$ cat src/rtl/trap_ctrl.sv
// Trap initiator for the M-mode CSR file: selects exceptions, mret and the external interrupt,
// pulses the CSR trap-update inputs and redirects fetch. Optional macro: TRAP_VECTORED_EN.
module trap_ctrl #(
  parameter int unsigned SYNC_STAGES = 2,
  parameter int unsigned INT_CODE    = 11
) (
  input  logic        clk,
  input  logic        rst,
  input  logic        wb_valid,
  input  logic        exc_illegal,
  input  logic        exc_ecall,
  input  logic        exc_lfault,
  input  logic        exc_sfault,
  input  logic        is_mret_wb,
  input  logic        ext_int,
  input  logic [31:0] pc_wb,
  input  logic [31:0] inst_wb,
  input  logic [31:0] fault_addr,
  input  logic [31:0] mstatus,
  input  logic [31:0] mtvec,
  input  logic [31:0] mepc_i,
  output logic        wb_kill,
  output logic        is_trap,
  output logic        is_mret,
  output logic [31:0] mepc,
  output logic [31:0] mcause,
  output logic [31:0] mtval,
  output logic        redirect,
  output logic [31:0] redirect_pc,
  output logic        flush_all,
  output logic        busy
);

  typedef enum logic [1:0] {IDLE, TRAP, MRET, REDIR} state_t;

  state_t                 state;
  logic [SYNC_STAGES-1:0] sync;
  logic                   int_pend;
  logic                   exc_any;
  logic                   eval;
  logic                   trap_sel;
  logic                   mret_sel;
  logic [31:0]            cause_sel;
  logic [31:0]            tval_sel;
  logic [31:0]            base;
  logic [31:0]            target;
  logic                   unused_ok;

  assign int_pend = sync[SYNC_STAGES-1] & mstatus[3];
  assign exc_any  = exc_illegal | exc_ecall | exc_lfault | exc_sfault;
  assign eval     = (state == IDLE) & wb_valid;
  // mret outranks the interrupt, so an interrupt only traps when no mret is present
  assign trap_sel = eval & (exc_any | (~is_mret_wb & int_pend));
  assign mret_sel = eval & ~exc_any & is_mret_wb;
  assign wb_kill  = trap_sel;
  assign busy     = (state != IDLE);
  assign base     = {mtvec[31:2], 2'b00};

`ifdef TRAP_VECTORED_EN
  // mcause[31] still marks the trap kind while in TRAP
  assign target    = ((mtvec[1:0] == 2'b01) && mcause[31]) ? base + 32'(INT_CODE * 4) : base;
  assign unused_ok = ^{mstatus[31:4], mstatus[2:0]};
`else
  assign target    = base;
  assign unused_ok = ^{mstatus[31:4], mstatus[2:0], mtvec[1:0]};
`endif

  // Cause and trap value, highest-priority exception first
  always_comb begin
    cause_sel = {1'b1, 31'(INT_CODE)};
    tval_sel  = 32'd0;
    if (exc_illegal) begin
      cause_sel = 32'd2;
      tval_sel  = inst_wb;
    end else if (exc_ecall) begin
      cause_sel = 32'd11;
    end else if (exc_lfault) begin
      cause_sel = 32'd5;
      tval_sel  = fault_addr;
    end else if (exc_sfault) begin
      cause_sel = 32'd7;
      tval_sel  = fault_addr;
    end
  end

  always_ff @(posedge clk or posedge rst) begin
    if (rst) begin
      state       <= IDLE;
      sync        <= '0;
      is_trap     <= 1'b0;
      is_mret     <= 1'b0;
      mepc        <= 32'd0;
      mcause      <= 32'd0;
      mtval       <= 32'd0;
      redirect    <= 1'b0;
      redirect_pc <= 32'd0;
      flush_all   <= 1'b0;
    end else begin
      sync <= {sync[SYNC_STAGES-2:0], ext_int};
      case (state)
        IDLE: begin
          if (trap_sel) begin
            state     <= TRAP;
            is_trap   <= 1'b1;
            flush_all <= 1'b1;
            mepc      <= pc_wb;
            mcause    <= cause_sel;
            mtval     <= tval_sel;
          end else if (mret_sel) begin
            state     <= MRET;
            is_mret   <= 1'b1;
            flush_all <= 1'b1;
            mepc      <= mepc_i;
          end
        end
        TRAP: begin
          state       <= REDIR;
          is_trap     <= 1'b0;
          redirect    <= 1'b1;
          redirect_pc <= target;
        end
        MRET: begin
          state       <= REDIR;
          is_mret     <= 1'b0;
          redirect    <= 1'b1;
          redirect_pc <= mepc_i;
        end
        default: begin
          state     <= IDLE;
          redirect  <= 1'b0;
          flush_all <= 1'b0;
        end
      endcase
    end
  end

endmodule

$ cat config.mk
export PLATFORM = ihp-sg13g2
export DESIGN_NAME = trap_ctrl
export DESIGN_NICKNAME = d
export VERILOG_FILES = /design/src/rtl/trap_ctrl.sv
export SDC_FILE = /design/constraint.sdc
export NUM_CORES = 1
export LEC_CHECK = 0
export ABC_AREA = 1
export BUFFER_PORTS_ARGS = -buffer_cell sg13g2_buf_2
export CAP_MARGIN = 20
export CORE_MARGIN = 20
export CORE_UTILIZATION = 48
export CTS_BUF_LIST = sg13g2_buf_2
export CTS_CLUSTER_DIAMETER = 40
export DETAILED_ROUTE_END_ITERATION = 8
export HOLD_SLACK_MARGIN = 0.05
export PLACE_DENSITY_LB_ADDON = 0.3
export SLEW_MARGIN = 20
export SYNTH_ARGS = -nofsm -noshare
export SYNTH_HDL_FRONTEND = slang
export SYNTH_SLANG_ARGS = --single-unit
$ cat constraint.sdc
create_clock -name clk -period 2.5 [get_ports clk]
set_clock_uncertainty 0.1 [all_clocks]
set_input_delay 0.125 -clock clk [delete_from_list [all_inputs] [get_ports clk]]
set_output_delay 0.125 -clock clk [all_outputs]
set_load 0.01 [all_outputs]
==> report_table.html, run 1 <==
<table>
<tr><th>Metric</th><th>Value</th></tr>
<tr><th colspan="2">Routing</th></tr>
<tr><td>Via density per instance</td><td>5.45</td></tr>
<tr><td>Per-cell routed wire length</td><td>27.3 µm</td></tr>
<tr><td>Overall routed net length</td><td>33,600 µm</td></tr>
<tr><td>Post-route DRC</td><td>0</td></tr>
<tr><td>Routed via count</td><td>6,709</td></tr>
<tr><td>Starting DRC count in detailed routing</td><td>551</td></tr>
<tr><td>Number of nets still failing antenna checks after routing</td><td>0</td></tr>
<tr><td>First-pass iteration count of the detailed router</td><td>4</td></tr>
<tr><th colspan="2">GRT</th></tr>
<tr><td>Metal3 capacity usage during global routing</td><td>17.6%</td></tr>
<tr><td>Global route overflow</td><td>0</td></tr>
<tr><td>Global Route Usage Sum</td><td>13.0%</td></tr>
<tr><td>GR Metal2 Demand/Resource</td><td>35.3%</td></tr>
<tr><td>Top Usage Layer GRT</td><td>Metal2</td></tr>
<tr><td>Via count of the first global-routing pass</td><td>6,493</td></tr>
<tr><td>Pin count of the biggest net entering global routing</td><td>17</td></tr>
<tr><td>Antenna violations before repair</td><td>0</td></tr>
<tr><td>Global routing usage on Metal4</td><td>1.25%</td></tr>
<tr><td>First-pass GRT wire length</td><td>49,000 µm</td></tr>
<tr><th colspan="2">Logic synthesis</th></tr>
<tr><td>Share of the synthesized netlist area taken by xor and xnor gates</td><td>0%</td></tr>
<tr><td>Number of flip-flops and latches in the synthesized netlist</td><td>109</td></tr>
<tr><td>Largest family of logic cells by synthesized area</td><td>simple AND/OR/NAND/NOR gates</td></tr>
<tr><td>Mean cell area of the mapped netlist</td><td>14.1 µm²</td></tr>
<tr><td>Leading cell types by count after synthesis</td><td>sg13g2_inv_1 (140), sg13g2_nand2_1 (115), sg13g2_dfrbpq_1 (109)</td></tr>
<tr><td>Syn. warnings</td><td>1</td></tr>
<tr><td>Synth cell types</td><td>16</td></tr>
<tr><td>Library cell with the highest instance count after synthesis</td><td>sg13g2_inv_1</td></tr>
<tr><td>Proportion of synthesized area in mux cells</td><td>0%</td></tr>
<tr><td>Area fraction in compound gates after synthesis</td><td>12.7%</td></tr>
<tr><td>Commonest register cell after synthesis</td><td>sg13g2_dfrbpq_1</td></tr>
<tr><td>Area share of the leading cell type in the synthesized netlist</td><td>53.1%</td></tr>
<tr><td>Largest area contributor in the synthesized netlist</td><td>sg13g2_dfrbpq_1</td></tr>
<tr><td>Register area share after synthesis</td><td>53.1%</td></tr>
<tr><td>Ranking of synthesized cells by area</td><td>sg13g2_dfrbpq_1 (53%), sg13g2_o21ai_1 (9.2%), sg13g2_nand2_1 (8.3%)</td></tr>
<tr><td>Post-synthesis cell area</td><td>10,100 µm²</td></tr>
<tr><td>Instance count of the mapped netlist</td><td>713</td></tr>
<tr><td>Simple-Gate Fraction of Synth Area</td><td>20.7%</td></tr>
<tr><th colspan="2">Timing</th></tr>
<tr><td>Number of endpoints failing setup at the final stage</td><td>0</td></tr>
<tr><td>Final critical delay including setup and external delays</td><td>2.13 ns</td></tr>
<tr><td>Portion of the clock cycle consumed by the worst path in the final layout</td><td>85.4%</td></tr>
<tr><td>Final Hold Fails</td><td>0</td></tr>
<tr><td>Max-fanout violation count</td><td>1</td></tr>
<tr><td>Fin. max-slew vios</td><td>0</td></tr>
<tr><td>Sum of negative setup slack</td><td>0 ns</td></tr>
<tr><td>Worst hold slack after final layout</td><td>0.108 ns</td></tr>
<tr><td>Max-slew headroom</td><td>84.0%</td></tr>
<tr><td>Slew @ Worst Pin</td><td>0.400 ns</td></tr>
<tr><td>Unrepaired setup endpoints after global routing</td><td>false</td></tr>
<tr><td>Achievable Freq</td><td>468 MHz</td></tr>
<tr><th colspan="2">Floorplanning</th></tr>
<tr><td>Placement row count</td><td>37</td></tr>
<tr><td>Core ar.</td><td>20,200 µm²</td></tr>
<tr><td>Ports placed on the boundary</td><td>335</td></tr>
<tr><td>Initial core utilization</td><td>49.8%</td></tr>
<tr><td>Width of the chip</td><td>185 µm</td></tr>
<tr><td>Total Die Area</td><td>34,100 µm²</td></tr>
<tr><td>Well-tap cell count</td><td>0</td></tr>
<tr><td>Height of the die</td><td>185 µm</td></tr>
<tr><th colspan="2">Outcome</th></tr>
<tr><td>Violations in the final reports</td><td>fanout limit</td></tr>
<tr><td>Run status</td><td>complete, but fails checks</td></tr>
<tr><th colspan="2">Place</th></tr>
<tr><td>Placed inst area</td><td>12,700 µm²</td></tr>
<tr><td>PortBufs</td><td>274</td></tr>
<tr><td>Gp weighted congestion</td><td>0.607</td></tr>
<tr><td>Post-Place Cells</td><td>1,022</td></tr>
<tr><td>HPWL after detailed placement</td><td>22,300 µm</td></tr>
<tr><th colspan="2">Run</th></tr>
<tr><td>Count of maximum capacitance violations</td><td>0</td></tr>
<tr><th colspan="2">Setup path</th></tr>
<tr><td>Beginning of the worst register-to-register path</td><td>state[1]</td></tr>
<tr><td>Worst reg-to-reg path cell count</td><td>11</td></tr>
<tr><td>Kind of start point of the critical path</td><td>flop</td></tr>
<tr><td>Arrival time worst endpoint</td><td>2.27 ns</td></tr>
<tr><td>Flop2flop setup slack</td><td>0.37 ns</td></tr>
<tr><td>Endpoint of the lowest-slack register-to-register path</td><td>mepc[9]</td></tr>
<tr><td>Critical path type</td><td>reg2reg</td></tr>
<tr><td>Maximum net fanout on the critical path</td><td>8</td></tr>
<tr><td>Endpoint kind of the worst setup timing path</td><td>flop</td></tr>
<tr><td>Data required time at the worst endpoint</td><td>2.63 ns</td></tr>
<tr><th colspan="2">Power</th></tr>
<tr><td>Worst supply voltage drop on vdd</td><td>0.0194 V</td></tr>
<tr><td>Pleak</td><td>420 nW</td></tr>
<tr><td>Power per unit of standard cell area</td><td>426 nW/µm²</td></tr>
<tr><th colspan="2">Min path</th></tr>
<tr><td>Worst hold path endpoint</td><td>sync[1]</td></tr>
<tr><td>Depth of the worst hold-timing path</td><td>0</td></tr>
<tr><td>Hold crit path type</td><td>reg2reg</td></tr>
<tr><td>Hold wc startpoint</td><td>sync[0]</td></tr>
<tr><th colspan="2">CTS</th></tr>
<tr><td>Clk root buf</td><td>sg13g2_buf_2</td></tr>
<tr><td>Clock tree from TritonCTS</td><td>done</td></tr>
<tr><td>Later-pin clock latency in the skew report</td><td>0.34 ns</td></tr>
<tr><td>Clock slew at the register clock pins of the worst setup and hold paths</td><td>0.08 ns</td></tr>
<tr><td>Buffer depth of the longest clock path</td><td>2</td></tr>
<tr><td>Number of buffers created by CTS</td><td>17</td></tr>
<tr><td>Clock net sink count</td><td>109</td></tr>
<tr><td>Number of instances resized during post-cts repair</td><td>0</td></tr>
<tr><td>Number of H-tree branching levels</td><td>4</td></tr>
<tr><th colspan="2">Final layout</th></tr>
<tr><td>Nets@finish</td><td>1,431</td></tr>
<tr><td>Number of diodes added for antenna fixing</td><td>0</td></tr>
<tr><td>Layout Area Growth over Synthesis</td><td>58.7%</td></tr>
<tr><td>Proportion of layout cells with a drive suffix above 1</td><td>24.1%</td></tr>
<tr><td>Post-route cell area</td><td>16,000 µm²</td></tr>
<tr><td>Final core utilization</td><td>79.0%</td></tr>
<tr><td>Sequential cell area in the final layout</td><td>5340 µm²</td></tr>
<tr><td>Area taken by multi-input logic gates</td><td>3360 µm²</td></tr>
<tr><td>Number of standard cells in the layout, taps in and fillers out</td><td>1,231</td></tr>
<tr><td>Fill cells</td><td>775</td></tr>
</table>
[kinds of logic after synthesis]
logic type | after synthesis
AO/OA/AOI/OAI | 135
buffers and inverters | 209
flip-flops | 109
other | 1
AND/OR/NAND/NOR | 259
[state kept, by name (all words and copies together), names as in the netlist]
register and flops:
is_mret 1, mtval 32, is_trap 1, mcause 5
redirect 1, sync 2, flush_all 1, state 2
mepc 32, redirect_pc 32
[layer usage]
metal	share of wire (%)	routed length [µm]	vias up
Metal1	-	-	3289
Metal3	39	13100	323
Metal5	0.033	11	-
Metal4	8.0	2700	4
Metal2	53	17800	3093
[report_power, final]
group          internal [W]  total, W  switching [W]
combinational       0.00127   0.00259        0.00131
clock              0.000137  0.000498       0.000360
sequential          0.00345   0.00372       0.000271
total               0.00486   0.00681        0.00194
[critical path, stage by stage (launching register included)]
cell and delay (ns):
sg13g2_dfrbpq_1 0.23, sg13g2_nor2_2 0.09, sg13g2_nand2_1 0.20, sg13g2_nor2_1 0.09, sg13g2_nand2_1 0.18, sg13g2_buf_1 0.20
sg13g2_buf_1 0.16, sg13g2_buf_1 0.17, sg13g2_nor2b_1 0.09, sg13g2_nor2_1 0.06, sg13g2_dlygate4sd3_1 0.40, sg13g2_nand2_1 0.05
[worst max-delay path by stage]
stage | start | endpoint | slack, ns | depth (start not counted)
finish | state[1] | mepc[9] | 0.37 | 11
global route | state[1] | mepc[9] | 0.18 | 11
CTS | state[1] | mepc[9] | 0.44 | 11
detailed placement | state[1] | mepc[9] | 0.83 | 10
global placement | state[1] | mepc[9] | 0.86 | 10
floorplan | rst | flush_all | 0.20 | 1
[placed cells by master, fill, tap and decap left out, types with 34 or more instances in the layout]
cell type and instances:
sg13g2_buf_1 77, sg13g2_nand3_1 34, sg13g2_o21ai_1 102, sg13g2_buf_2 292, sg13g2_nand2_1 115, sg13g2_dlygate4sd3_1 189
sg13g2_dfrbpq_1 109, sg13g2_nor2_1 39, sg13g2_inv_1 143
[timing repair]
| action | CTS | global route |
|---|---|---|
| hold buffers | 188 | 1 |
| setup buffers | 0 | 0 |
| endpoints found under the hold margin | 101 | 2 |
| setup endpoints to repair | 0 | 0 |
[stage by stage]
stage	total power (W)	setup WS, ns
detailed placement	0.00580	0.833
global route	0.00714	0.183
finish	0.00681	0.365
floorplan	0.00479	0.195
CTS	0.00669	0.444
global placement	0.00575	0.863
[cell type report]
cell class                      count  area share (%)
Sequential cell                   109            33.4
Clock inverter                      3           0.102
Timing Repair Buffer              541            38.4
Tie cell                           27            1.23
Clock buffer                       17           0.966
Inverter                          140            4.77
Multi-Input combinational cell    394            21.1
No activity file was read; power rests on OpenSTA's default activity.
==> inputs of run 2 (changes only) <==
- CORE_MARGIN: 20 -> 25
- CORE_UTILIZATION: 48 -> 43
- clock period: 2.5 -> 1.85 ns (I/O delays scaled with it)
==> run 2 against run 1 <==
Via count about the same. Final cell count is 0.24% higher. Register-to-register slack lost 0.27 ns. Total power up 35%. Setup slack got worse by 0.30 ns. Routed wire length increased by 5.3%. Sequential share of layout area fell by 0.087 points. Cell area increased by 0.26%. Largest power group unchanged. Highest routed layer unchanged. Hold slack improved by 0.018 ns. The flow still finishes with violations (fanout limit). Count of clock-buffer cells in the layout did not move. Non-clock buffer count up 3.
==> report_table.html, run 2 (synthesis gave the netlist of run 1 again) <==
<table>
<tr><th>Metric</th><th>Value</th></tr>
<tr><th colspan="2">Outcome</th></tr>
<tr><td>Run status</td><td>complete, but fails checks</td></tr>
<tr><td>Violations in the final reports</td><td>fanout limit</td></tr>
<tr><th colspan="2">Timing</th></tr>
<tr><td>Final Hold Fails</td><td>0 (unchanged)</td></tr>
<tr><td>Number of endpoints failing setup at the final stage</td><td>0 (unchanged)</td></tr>
<tr><td>Sum of negative setup slack</td><td>0 ns (unchanged)</td></tr>
<tr><td>Worst hold slack after final layout</td><td>0.125 ns (+0.0177 ns)</td></tr>
<tr><td>Fin. max-slew vios</td><td>0 (unchanged)</td></tr>
<tr><td>Achievable Freq</td><td>561 MHz</td></tr>
<tr><td>Final critical delay including setup and external delays</td><td>1.78 ns</td></tr>
<tr><td>Max-fanout violation count</td><td>1 (unchanged)</td></tr>
<tr><td>Unrepaired setup endpoints after global routing</td><td>false</td></tr>
<tr><td>Max-slew headroom</td><td>89.2% (+5.2 points)</td></tr>
<tr><td>Portion of the clock cycle consumed by the worst path in the final layout</td><td>96.3%</td></tr>
<tr><td>Slew @ Worst Pin</td><td>0.270 ns (-0.130 ns)</td></tr>
<tr><th colspan="2">Routing</th></tr>
<tr><td>Post-route DRC</td><td>0 (unchanged)</td></tr>
<tr><td>Per-cell routed wire length</td><td>28.7 µm (+5.1%)</td></tr>
<tr><td>Starting DRC count in detailed routing</td><td>438 (-21%)</td></tr>
<tr><td>Number of nets still failing antenna checks after routing</td><td>0 (unchanged)</td></tr>
<tr><td>Overall routed net length</td><td>35,400 µm (+5.3%)</td></tr>
<tr><td>Amount of wire on Metal3 after detailed routing</td><td>14,900 µm (+14%)</td></tr>
<tr><td>Sum of Metal4 wire segment lengths after detailed routing</td><td>2250 µm (-17%)</td></tr>
<tr><td>First-pass iteration count of the detailed router</td><td>5 (+1)</td></tr>
<tr><td>Metal2 Routed Length</td><td>18,200 µm (+2.4%)</td></tr>
<tr><td>Routed via count</td><td>6,705 (-0.060%)</td></tr>
<tr><td>Via density per instance</td><td>5.43 (-0.30%)</td></tr>
<tr><th colspan="2">CTS</th></tr>
<tr><td>Number of H-tree branching levels</td><td>4 (unchanged)</td></tr>
<tr><td>Clock tree from TritonCTS</td><td>done</td></tr>
<tr><td>Later-pin clock latency in the skew report</td><td>0.35 ns (about the same)</td></tr>
<tr><td>Clk root buf</td><td>sg13g2_buf_2</td></tr>
<tr><td>Number of buffers created by CTS</td><td>17 (unchanged)</td></tr>
<tr><td>Post-CTS setup buffer count</td><td>0 (unchanged)</td></tr>
<tr><td>Clock net sink count</td><td>109 (unchanged)</td></tr>
<tr><td>Buffer depth of the longest clock path</td><td>2 (unchanged)</td></tr>
<tr><td>Clock slew at the register clock pins of the worst setup and hold paths</td><td>0.10 ns (+0.02 ns)</td></tr>
<tr><th colspan="2">GRT</th></tr>
<tr><td>Antenna violations before repair</td><td>0 (unchanged)</td></tr>
<tr><td>Global Route Usage Sum</td><td>11.1% (-1.9 points)</td></tr>
<tr><td>First-pass GRT wire length</td><td>51,200 µm (+4.6%)</td></tr>
<tr><td>Pin count of the biggest net entering global routing</td><td>17 (unchanged)</td></tr>
<tr><td>Via count of the first global-routing pass</td><td>6,666 (+2.7%)</td></tr>
<tr><td>Global route overflow</td><td>0 (unchanged)</td></tr>
<tr><th colspan="2">Min path</th></tr>
<tr><td>Hold crit path type</td><td>in2reg</td></tr>
<tr><th colspan="2">Power</th></tr>
<tr><td>Power per unit of standard cell area</td><td>575 nW/µm² (+35%)</td></tr>
<tr><td>Worst supply voltage drop on vdd</td><td>0.00882 V (-55%)</td></tr>
<tr><td>Pleak</td><td>582 nW (+38%)</td></tr>
<tr><th colspan="2">Setup path</th></tr>
<tr><td>Kind of start point of the critical path</td><td>input pin</td></tr>
<tr><td>Data required time at the worst endpoint</td><td>1.96 ns (-0.67 ns)</td></tr>
<tr><td>Maximum net fanout on the critical path</td><td>8 (unchanged)</td></tr>
<tr><td>Arrival time worst endpoint</td><td>1.89 ns (-0.38 ns)</td></tr>
<tr><td>Endpoint kind of the worst setup timing path</td><td>flop</td></tr>
<tr><td>Critical path type</td><td>in2reg</td></tr>
<tr><td>Flop2flop setup slack</td><td>0.10 ns (-0.27 ns)</td></tr>
<tr><th colspan="2">Place</th></tr>
<tr><td>PortBufs</td><td>274 (unchanged)</td></tr>
<tr><td>Gp weighted congestion</td><td>0.603 (-0.72%)</td></tr>
<tr><td>HPWL after detailed placement</td><td>24,200 µm (+8.5%)</td></tr>
<tr><td>Placed inst area</td><td>12,800 µm² (+0.36%)</td></tr>
<tr><th colspan="2">Floorplanning</th></tr>
<tr><td>Height of the die</td><td>203 µm (+9.8%)</td></tr>
<tr><td>Initial core utilization</td><td>43.7% (-6.1 points)</td></tr>
<tr><td>Width of the chip</td><td>203 µm (+9.8%)</td></tr>
<tr><td>Core ar.</td><td>23,000 µm² (+14%)</td></tr>
<tr><td>Ports placed on the boundary</td><td>335 (unchanged)</td></tr>
<tr><td>Placement row count</td><td>40 (+8.1%)</td></tr>
<tr><td>Total Die Area</td><td>41,200 µm² (+21%)</td></tr>
<tr><td>Well-tap cell count</td><td>0 (unchanged)</td></tr>
<tr><th colspan="2">Final layout</th></tr>
<tr><td>Proportion of layout cells with a drive suffix above 1</td><td>25.3% (+1.2 points)</td></tr>
<tr><td>Number of diodes added for antenna fixing</td><td>0 (unchanged)</td></tr>
<tr><td>Nets@finish</td><td>1,434 (+0.21%)</td></tr>
<tr><td>Most common cell after layout, fill and taps aside</td><td>sg13g2_buf_2</td></tr>
<tr><td>Layout Area Growth over Synthesis</td><td>59.2%</td></tr>
<tr><td>Largest registers in the final layout</td><td>mepc: 32 flops, mtval: 32 flops, redirect_pc: 32 flops</td></tr>
<tr><td>Most frequent cells in the layout</td><td>sg13g2_buf_2 (304), sg13g2_dlygate4sd3_1 (188), sg13g2_inv_1 (141)</td></tr>
<tr><td>Post-route cell area</td><td>16,000 µm² (+0.26%)</td></tr>
<tr><th colspan="2">Run</th></tr>
<tr><td>Count of maximum capacitance violations</td><td>0 (unchanged)</td></tr>
</table>
run 2: cell type report:
type                       instances  area (µm²)
clock buffer                      17         154
clock inverter                     3        16.3
fill                            1055        6990
inverter                         140         766
multi-input combinational        394        3370
sequential                       109        5340
tie                               27         196
timing repair buffer             544        6170
run 2: stage by stage:
step	power [W]	cells	utilization, %	setup WS [ns]
after global routing	0.00970	1234	69.6	0.0210
final	0.00921	1234	69.6	0.0678
after global placement	0.00787	1026	55.5	0.446
after floorplan	0.00645	739	-	0.495
after CTS	0.00914	1234	69.5	0.0676
after detailed placement	0.00792	1026	55.5	0.429
run 2: power breakdown:
group          switching (W)  internal (W)  total (W)
sequential          0.000349       0.00467    0.00502
combinational        0.00179       0.00174    0.00353
clock               0.000469      0.000185   0.000655
total                0.00261       0.00660    0.00921
run 2: routing by layer:
metal   share of wire (%)  GRT usage, %
Metal2                 51          28.7
Metal3                 42          16.6
Metal4                6.4         0.528
Metal5              0.028             0
run 2: path summary, 6_finish.rpt:
check | start | endpoint | cells after the start
min in group asynchronous | rst | mepc[31] | 3
min reg2reg | sync[0] | sync[1] | 0
max | exc_illegal | mtval[28] | 10
max reg2reg | state[0] | redirect_pc[10] | 8
min | ext_int | sync[0] | 2
max in group asynchronous | rst | mepc[11] | 5
run 2: worst max-delay path: stages:
cell                  delay (ns)
sg13g2_dlygate4sd3_1        0.36
sg13g2_buf_2                0.12
sg13g2_nor2_2               0.08
sg13g2_nand2_1              0.24
sg13g2_buf_2                0.19
sg13g2_buf_1                0.16
sg13g2_o21ai_1              0.13
sg13g2_dlygate4sd3_1        0.41
sg13g2_nand2_1              0.05
sg13g2_o21ai_1              0.05
run 2: repair_timing:
item                                    CTS  global route
gates resized for setup                   0             6
endpoints found under the setup margin    0            18
hold endpoints to repair                107             0
hold buffers                            188             0
